[config.mk]
export PLATFORM = ihp-sg13g2
export DESIGN_NAME = hazard_scoreboard_flat
export DESIGN_NICKNAME = d
export VERILOG_FILES = /design/src/rtl/hazard_scoreboard_if.sv /design/src/rtl/hazard_scoreboard.sv /design/src/flat_wrapper.sv
export SDC_FILE = /design/constraint.sdc
export NUM_CORES = 1
export LEC_CHECK = 0
export BUFFER_PORTS_ARGS = -buffer_cell sg13g2_buf_1
export CELL_PAD_IN_SITES_DETAIL_PLACEMENT = 0
export CELL_PAD_IN_SITES_GLOBAL_PLACEMENT = 1
export CORE_MARGIN = 20
export CORE_UTILIZATION = 51
export CTS_BUF_LIST = sg13g2_buf_4 sg13g2_buf_8
export DETAILED_ROUTE_END_ITERATION = 8
export PLACE_DENSITY = 0.92
export SETUP_SLACK_MARGIN = 0.4
export SLEW_MARGIN = 20
export SYNTH_ARGS = -nofsm -noshare
export SYNTH_HDL_FRONTEND = slang
export SYNTH_SLANG_ARGS = --single-unit
[constraint.sdc]
create_clock -name clk -period 3 [get_ports clk]
set_clock_uncertainty 0.05 [all_clocks]
set_input_delay 0.6 -clock clk [delete_from_list [all_inputs] [get_ports clk]]
set_output_delay 0.6 -clock clk [all_outputs]
set_load 0.02 [all_outputs]
[src/rtl/hazard_scoreboard_if.sv]
// Pipeline <-> load-use hazard unit signal bundle. The pipeline side (master) drives
// decode/EX/memory status and the hazard unit (slave) returns the stall controls.
interface hazard_scoreboard_if #(
    parameter int unsigned RAW     = 5,
    parameter int unsigned NUM_SRC = 2,
    parameter int unsigned DEPTH   = 4,
    parameter int unsigned CNT_W   = 16
);
    logic [NUM_SRC-1:0]     id_src_valid;
    logic [NUM_SRC*RAW-1:0] id_src_addr;
    logic                   ex_valid;
    logic                   ex_mem_ren;
    logic [RAW-1:0]         ex_waddr;
    logic                   ld_issue;
    logic [RAW-1:0]         ld_issue_waddr;
    logic                   ld_resp;

    logic                       pc_enable;
    logic                       if_id_enable;
    logic                       id_ex_enable;
    logic                       hazard_clear_ctrl;
    logic [$clog2(DEPTH):0]     sb_count;
    logic [CNT_W-1:0]           stall_cycles;
    logic                       sb_err;

    modport master (
        output id_src_valid, id_src_addr, ex_valid, ex_mem_ren, ex_waddr,
               ld_issue, ld_issue_waddr, ld_resp,
        input  pc_enable, if_id_enable, id_ex_enable, hazard_clear_ctrl,
               sb_count, stall_cycles, sb_err
    );

    modport slave (
        input  id_src_valid, id_src_addr, ex_valid, ex_mem_ren, ex_waddr,
               ld_issue, ld_issue_waddr, ld_resp,
        output pc_enable, if_id_enable, id_ex_enable, hazard_clear_ctrl,
               sb_count, stall_cycles, sb_err
    );
endinterface

[src/rtl/hazard_scoreboard.sv]
// Load-use hazard unit: checks decode sources against the EX load and an in-order FIFO of
// outstanding loads, producing hold/bubble controls, a structural stall and a stall counter.
module hazard_scoreboard #(
    parameter int unsigned RAW     = 5,
    parameter int unsigned NUM_SRC = 2,
    parameter int unsigned DEPTH   = 4,
    parameter int unsigned CNT_W   = 16
) (
    input logic               clk,
    input logic               rst_n,
    hazard_scoreboard_if.slave bus
);
    localparam int unsigned PW = $clog2(DEPTH);
    localparam int unsigned CW = PW + 1;

    logic [RAW-1:0]   entries_q [DEPTH];
    logic [PW-1:0]    wr_ptr_q, rd_ptr_q;
    logic [CW-1:0]    count_q, count_d;
    logic             err_q, err_d;
    logic [CNT_W-1:0] stall_q;

    logic             full, empty, do_push, do_pop;
    logic [DEPTH-1:0] occupied;
    logic [PW-1:0]    off;
    logic [RAW-1:0]   src;
    logic             ex_ld, data_hz, struct_hz, pc_en;

    assign full  = (count_q == CW'(DEPTH));
    assign empty = (count_q == '0);
    assign ex_ld = bus.ex_valid & bus.ex_mem_ren;

    // A full FIFO may still accept a push when the oldest entry retires in the same cycle.
    assign do_pop  = bus.ld_resp & ~empty;
    assign do_push = bus.ld_issue & (~full | bus.ld_resp);
    assign count_d = count_q + CW'(do_push) - CW'(do_pop);
    assign err_d   = err_q | (bus.ld_issue & full & ~bus.ld_resp) | (bus.ld_resp & empty);

    always_comb begin
        occupied = '0;
        off      = '0;
        for (int k = 0; k < int'(DEPTH); k++) begin
            off         = PW'(k) - rd_ptr_q;
            occupied[k] = ({1'b0, off} < count_q);
        end
    end

    always_comb begin
        data_hz = 1'b0;
        src     = '0;
        for (int i = 0; i < int'(NUM_SRC); i++) begin
            src = bus.id_src_addr[i*RAW +: RAW];
            if (bus.id_src_valid[i] && src != '0) begin
                if (ex_ld && src == bus.ex_waddr) data_hz = 1'b1;
                for (int k = 0; k < int'(DEPTH); k++) begin
                    if (occupied[k] && entries_q[k] == src) data_hz = 1'b1;
                end
            end
        end
    end

    assign struct_hz = ex_ld & full & ~bus.ld_resp;
    assign pc_en     = ~(struct_hz | data_hz);

    assign bus.pc_enable         = pc_en;
    assign bus.if_id_enable      = pc_en;
    assign bus.id_ex_enable      = ~struct_hz;
    assign bus.hazard_clear_ctrl = ~struct_hz & data_hz;
    assign bus.sb_count          = count_q;
    assign bus.sb_err            = err_q;
    assign bus.stall_cycles      = stall_q;

    always_ff @(posedge clk or negedge rst_n) begin
        if (!rst_n) begin
            for (int k = 0; k < int'(DEPTH); k++) entries_q[k] <= '0;
            wr_ptr_q <= '0;
            rd_ptr_q <= '0;
            count_q  <= '0;
            err_q    <= 1'b0;
            stall_q  <= '0;
        end else begin
            if (do_push) begin
                entries_q[wr_ptr_q] <= bus.ld_issue_waddr;
                wr_ptr_q            <= wr_ptr_q + PW'(1);
            end
            if (do_pop) rd_ptr_q <= rd_ptr_q + PW'(1);
            count_q <= count_d;
            err_q   <= err_d;
            if (!pc_en && stall_q != '1) stall_q <= stall_q + CNT_W'(1);
        end
    end
endmodule

[src/flat_wrapper.sv]
// flat-port wrapper written by rule: the top's interface ports become plain ports
module hazard_scoreboard_flat 
#(
    parameter int unsigned RAW     = 5,
    parameter int unsigned NUM_SRC = 2,
    parameter int unsigned DEPTH   = 4,
    parameter int unsigned CNT_W   = 16
)
  (clk, rst_n, bus_id_src_valid, bus_id_src_addr, bus_ex_valid, bus_ex_mem_ren, bus_ex_waddr, bus_ld_issue, bus_ld_issue_waddr, bus_ld_resp, bus_pc_enable, bus_if_id_enable, bus_id_ex_enable, bus_hazard_clear_ctrl, bus_sb_count, bus_stall_cycles, bus_sb_err);
  hazard_scoreboard_if #(.RAW(RAW), .NUM_SRC(NUM_SRC), .DEPTH(DEPTH), .CNT_W(CNT_W)) bus_i ();
  input logic clk;
  input logic rst_n;
  input wire logic [$bits(bus_i.id_src_valid)-1:0] bus_id_src_valid;
  input wire logic [$bits(bus_i.id_src_addr)-1:0] bus_id_src_addr;
  input wire logic [$bits(bus_i.ex_valid)-1:0] bus_ex_valid;
  input wire logic [$bits(bus_i.ex_mem_ren)-1:0] bus_ex_mem_ren;
  input wire logic [$bits(bus_i.ex_waddr)-1:0] bus_ex_waddr;
  input wire logic [$bits(bus_i.ld_issue)-1:0] bus_ld_issue;
  input wire logic [$bits(bus_i.ld_issue_waddr)-1:0] bus_ld_issue_waddr;
  input wire logic [$bits(bus_i.ld_resp)-1:0] bus_ld_resp;
  output wire logic [$bits(bus_i.pc_enable)-1:0] bus_pc_enable;
  output wire logic [$bits(bus_i.if_id_enable)-1:0] bus_if_id_enable;
  output wire logic [$bits(bus_i.id_ex_enable)-1:0] bus_id_ex_enable;
  output wire logic [$bits(bus_i.hazard_clear_ctrl)-1:0] bus_hazard_clear_ctrl;
  output wire logic [$bits(bus_i.sb_count)-1:0] bus_sb_count;
  output wire logic [$bits(bus_i.stall_cycles)-1:0] bus_stall_cycles;
  output wire logic [$bits(bus_i.sb_err)-1:0] bus_sb_err;
  assign bus_i.id_src_valid = bus_id_src_valid;
  assign bus_i.id_src_addr = bus_id_src_addr;
  assign bus_i.ex_valid = bus_ex_valid;
  assign bus_i.ex_mem_ren = bus_ex_mem_ren;
  assign bus_i.ex_waddr = bus_ex_waddr;
  assign bus_i.ld_issue = bus_ld_issue;
  assign bus_i.ld_issue_waddr = bus_ld_issue_waddr;
  assign bus_i.ld_resp = bus_ld_resp;
  assign bus_pc_enable = bus_i.pc_enable;
  assign bus_if_id_enable = bus_i.if_id_enable;
  assign bus_id_ex_enable = bus_i.id_ex_enable;
  assign bus_hazard_clear_ctrl = bus_i.hazard_clear_ctrl;
  assign bus_sb_count = bus_i.sb_count;
  assign bus_stall_cycles = bus_i.stall_cycles;
  assign bus_sb_err = bus_i.sb_err;
  hazard_scoreboard #(.RAW(RAW), .NUM_SRC(NUM_SRC), .DEPTH(DEPTH), .CNT_W(CNT_W)) u_core (.clk(clk), .rst_n(rst_n), .bus(bus_i));
endmodule
[Yosys cells after proc, flatten, opt, wreduce, memory -nomap -nowiden]
Cells that the tools add are included.
Operators by class
  $add $sub $neg: 9
  bitwise operators: 19
  muxes and demuxes: 15
  reduce and logical (&&, ||, !) cells: 17
  equality and inequality tests: 12
  magnitude comparators: 6
Operators by type and width (count)
  == test 5 bit: 10
  bitwise mux 20 bit: 1
  adder 16 x 1 -> 16 bit (second input constant): 1
  != test 16 bit (second input constant): 1
  logical AND 1 bit: 14
  < comparator 2 x 3 -> 1 bit: 4
  2-to-1 mux 1 bit: 12
  demux 5 bit (select 2 bit): 1
  nonzero test 5 bit: 2
  bitwise AND 1 bit: 9
  2-to-1 mux 5 bit: 1
  inverter 1 bit: 5
  adder 2 x 1 -> 2 bit (second input constant): 2
  bitwise OR 1 bit: 4
  subtractor 1 x 2 -> 2 bit (first input constant): 2
  subtractor 2 bit (first input constant): 2
  adder 3 x 1 -> 3 bit: 1
  == test 3 bit (second input constant): 1
  >= comparator 3 bit (second input constant): 1
  logical NOT 3 bit: 1
  < comparator 3 x 1 -> 1 bit (second input constant): 1
  inverter 2 -> 3 bit: 1
  subtractor 3 x 1 -> 3 bit: 1
Word-level totals
  logic and storage cells: 87
  input bits: 28
  bits in registers: 44

[Depth between registers and ports, before layout]
  depth in word-level cells: 16
  mapped depth: 10
  mapped depth without buffers: 8

[Worst setup path after synthesis]
OpenSTA, ideal clock, no wires.
  kind: input port to output port
  start point: in bus_id_src_addr[9]
  end point: out bus_pc_enable
  stages on the path: 9
  setup slack: 0.727 ns
  arrival time: 1.623 ns
  buffers on the path: 3
  path through: buf_1 -> xnor2_1 -> nand3_1 -> a21oi_1 -> a221oi_1 -> a21oi_1 -> nor3_2 -> buf_8 -> buf_1
On the way
  longest elaborated chain between the ends: 10
  elaborated cells on any way between the ends: 20
  classes of those cells: eq/ne (5); mux (6); bitwise (2); reduce/logical (7)
RTL lines
  from (decl): RTL line flat_wrapper.sv:14  | input wire logic [$bits(bus_i.id_src_addr)-1:0] bus_id_src_addr;
  == test 5 bit: RTL line hazard_scoreboard.sv:53  | if (ex_ld && src == bus.ex_waddr) data_hz = 1'b1;
  logical AND 1 bit: RTL line hazard_scoreboard.sv:53
  2-to-1 mux 1 bit: RTL line hazard_scoreboard.sv:53
  2-to-1 mux 1 bit (4 in series): RTL line hazard_scoreboard.sv:55  | if (occupied[k] && entries_q[k] == src) data_hz = 1'b1;
  2-to-1 mux 1 bit *: RTL line hazard_scoreboard.sv:52  | if (bus.id_src_valid[i] && src != '0) begin
  bitwise OR 1 bit *: RTL line hazard_scoreboard.sv:62  | assign pc_en = ~(struct_hz | data_hz);
  inverter 1 bit *: RTL line hazard_scoreboard.sv:62
  to (decl): RTL line flat_wrapper.sv:21  | output wire logic [$bits(bus_i.pc_enable)-1:0] bus_pc_enable;
Mark *: on every way between the ends. The rest lies on a longest branch, timed or not.

[Worst setup path in the final report]
  start point: in bus_id_src_addr[0]
  end point: out bus_pc_enable
On the way
  longest elaborated chain between the ends: 16
  elaborated cells on any way between the ends: 26
  classes of those cells: eq/ne (5); mux (12); bitwise (2); reduce/logical (7)
RTL lines (RTL line)
  == test 5 bit: hazard_scoreboard.sv:53
  logical AND 1 bit: hazard_scoreboard.sv:53
  2-to-1 mux 1 bit: hazard_scoreboard.sv:53
  2-to-1 mux 1 bit (4 in series): hazard_scoreboard.sv:55
  2-to-1 mux 1 bit *: hazard_scoreboard.sv:52
  2-to-1 mux 1 bit: hazard_scoreboard.sv:53
  2-to-1 mux 1 bit (4 in series): hazard_scoreboard.sv:55
  2-to-1 mux 1 bit *: hazard_scoreboard.sv:52
  bitwise OR 1 bit *: hazard_scoreboard.sv:62
  inverter 1 bit *: hazard_scoreboard.sv:62
Marked as above.

==> reports/metrics.cfg <==
[layout]
n_antenna_cell = 0
final_cell_mix = 63 x buf_1, 44 x dfrbpq_1, 33 x xnor2_1
drive_above_1_share_pct = 4.928
nets = 371
final_core_util_pct = 57.51
mostFrequentLayoutCell = buf_1
syn2layout_area_growth_pct = 6.896

[cts]
postCtsHoldBufs = 0
cts_tree = built
clkTransAtPathRegs_ns = 0.04
htree_num_levels = 3
postCtsSetupBuffers = 0
cts_buffers = 9
clockRootBuffer = buf_4
clockBufferDepth = 2
clk_latency_ns = 0.23
cts-resized-gates = 0
cts.sinks = 44

[worst_setup_path]
path_cells = buf_1, xor2_1, nor3_1, and4_1, a221oi_1, a221oi_1, nor3_2, buf_1
critPathLaunch = bus_id_src_addr[0]
cpMaxStageDelayCell = nor3_2
cp_num_buf_inv = 2
max_stage_delay_ns = 0.24
crit_arrival_ns = 1.74
start_kind = primary input
cp_max_fo = 7
required_ns = 2.35
end_kind = output pin
worstSetupPathType = primary input to output pin
cp_top_family = simple AND/OR/NAND/NOR gates
r2r-start = u_core.rd_ptr_q[1]$_DFFE_PN0P_

[floorplan]
die_w_um = 139.5
nWellTaps = 0
fp.dieH_um = 139.5
start_util_pct = 53.80
rows = 25
design.die.area_mm2 = 0.01947
ios = 52
core_mm2 = 0.009390

[timing]
rsz0062_at_grt = false
hold_violations = 0
report.final.setup_viol = 0
finalCritPeriodShare_pct = 79.73
worst_slew_pin_slew_ns = 0.6442
final_max_slew_viol_count = 0
drv_fanout = 0
max_slew_margin_pct = 74.31
final.setup.tns_ns = 0
max_freq_mhz = 418.1
layout_min_cycle_time_ns = 2.392

[synthesis]
synth_cell_types = 31
ys_seq_area_share_pct = 42.67
netlist_instances = 285
syn_area_mm2 = 0.005051
ys.flop_type = dfrbpq_1
ys_ff_latch = 44
synth_area_per_cell_um2 = 17.72
synth_fp_nets = 313
yosysWarnings = 1

[global_routing]
grt_pass1_wl_mm = 14.51
grt_max_degree = 9
grt_antenna_before_repair = 0
grt_pass1_vias = 2242
overflow = 0
track_usage_pct = 6.606

[power_and_ir_drop]
ir_drop_uv = 1824
internal_power_uw = 1530
power_switching_uw = 612.3
p_clk_share_pct = 11.6
netSwitchingFraction_pct = 28.58
leakagePower_uw = 0.2722
pwr-share-seq_pct = 57.6
pwr_density_cell_mw_per_mm2 = 396.7
pwr-share-comb_pct = 30.8

[placed_design]
hpwl_mm = 7.159
io_buffers = 51
gp_congestion = 0.5323

[route]
drt_first_iter_violations = 113
vias = 2105
drc = 0
dr.pass1.iters = 5
viasPerCell = 6.101
wire_per_inst_um = 26.28
ant_nets = 0
wirelength_mm = 9.067

[flow_run]
maxCapViolations = 0

[min_path]
hold_path_startpoint = u_core.bus.stall_cycles[3]$_DFFE_PN0P_
hold_path_class = flop to flop

[outcome]
status = finished, final reports clean

worst paths after layout:
check | end | slack [ns] | depth (start not counted)
worst max-delay path | bus_pc_enable | 0.61 | 8
worst min-delay path | u_core.bus.stall_cycles[3]$_DFFE_PN0P_ | 0.24 | 1
worst max register to register | u_core.bus.stall_cycles[5]$_DFFE_PN0P_ | 1.00 | 11
worst min register to register | u_core.bus.stall_cycles[3]$_DFFE_PN0P_ | 0.24 | 1
max in group asynchronous | u_core.entries_q[13]$_DFFE_PN0P_ | 1.58 | 4
min in group asynchronous | u_core.bus.stall_cycles[15]$_DFFE_PN0P_ | 0.61 | 1
area by class of cell:
class	instances	area, um^2
clock buffer	9	130.6
clock inverter	4	21.77
fill	518	3990
inverter	17	92.53
multi-input combinational	207	2533
sequential	44	2156
timing repair buffer	64	466.3
synthesized netlist by cell type, types with 2 or more instances:
cell type	number	share of area (%)
nor3_2	4	1.3
and2_1	4	0.72
inv_1	17	1.8
xor2_1	32	9.2
a221oi_1	6	1.7
mux2_1	23	8.3
nor2b_1	4	0.72
a21o_1	2	0.50
nand2_1	12	1.7
nor2_1	15	2.2
nor4_2	2	0.86
buf_8	8	3.7
or2_1	6	1.1
nor3_1	18	3.2
nor4_1	5	1.1
o21ai_1	8	1.4
a21oi_1	8	1.4
nand3_1	8	1.4
a22oi_1	3	0.64
and4_1	3	0.86
buf_2	5	0.90
xnor2_1	33	9.5
dfrbpq_1	44	43
nand2b_1	6	1.1
buf_1	3	0.43
sequential cells by signal (all words and copies together), names as in the netlist:
register                 count
u_core.bus.sb_count          3
u_core.wr_ptr_q              2
u_core.bus.stall_cycles     16
u_core.rd_ptr_q              2
u_core.entries_q            20
u_core.bus.sb_err            1
power by group through the flow:
stage / clock [uW] / sequential, uW / combinational, uW
after detailed placement: 0 / 1250 / 660
after floorplan: 0 / 1230 / 537
after global placement: 0 / 1240 / 646
after CTS: 254 / 1240 / 662
final: 248 / 1230 / 660
after global routing: 277 / 1260 / 732
stage by stage:
| stage | setup WS (ns) | hold WS, ns | cell area, um^2 | cells | power (uW) |
|---|---|---|---|---|---|
| after detailed placement | 0.5948 | 0.2314 | 5247 | 332 | 1905 |
| after global routing | 0.5100 | 0.2656 | 5400 | 345 | 2265 |
| final | 0.6080 | 0.2439 | 5400 | 345 | 2142 |
| after CTS | 0.5876 | 0.2454 | 5400 | 345 | 2153 |
| after global placement | 0.6007 | 0.2282 | 5247 | 332 | 1885 |
| after floorplan | 0.7274 | 0.2320 | 5051 | 285 | 1765 |
metal layers:
layer | track usage, % | wire, um | vias to the layer above
Metal3 | 10.60 | 4353 | 55
Metal5 | 0 | 0 | -
Metal1 | - | - | 1104
Metal2 | 16.42 | 4327 | 946
Metal4 | 0.1199 | 385 | 0
kinds of logic (layout without fill, tap and decap cells):
group / Yosys count / after routing / synth area share, %
AND/OR/NAND/NOR: 92 / 92 / 17.46
XOR/XNOR: 65 / 65 / 18.68
flip-flops: 44 / 44 / 42.67
buffers and inverters: 34 / 94 / 7.184
AO/OA/AOI/OAI: 27 / 27 / 5.745
multiplexers: 23 / 23 / 8.262
Power figures use the tool's default switching activity.
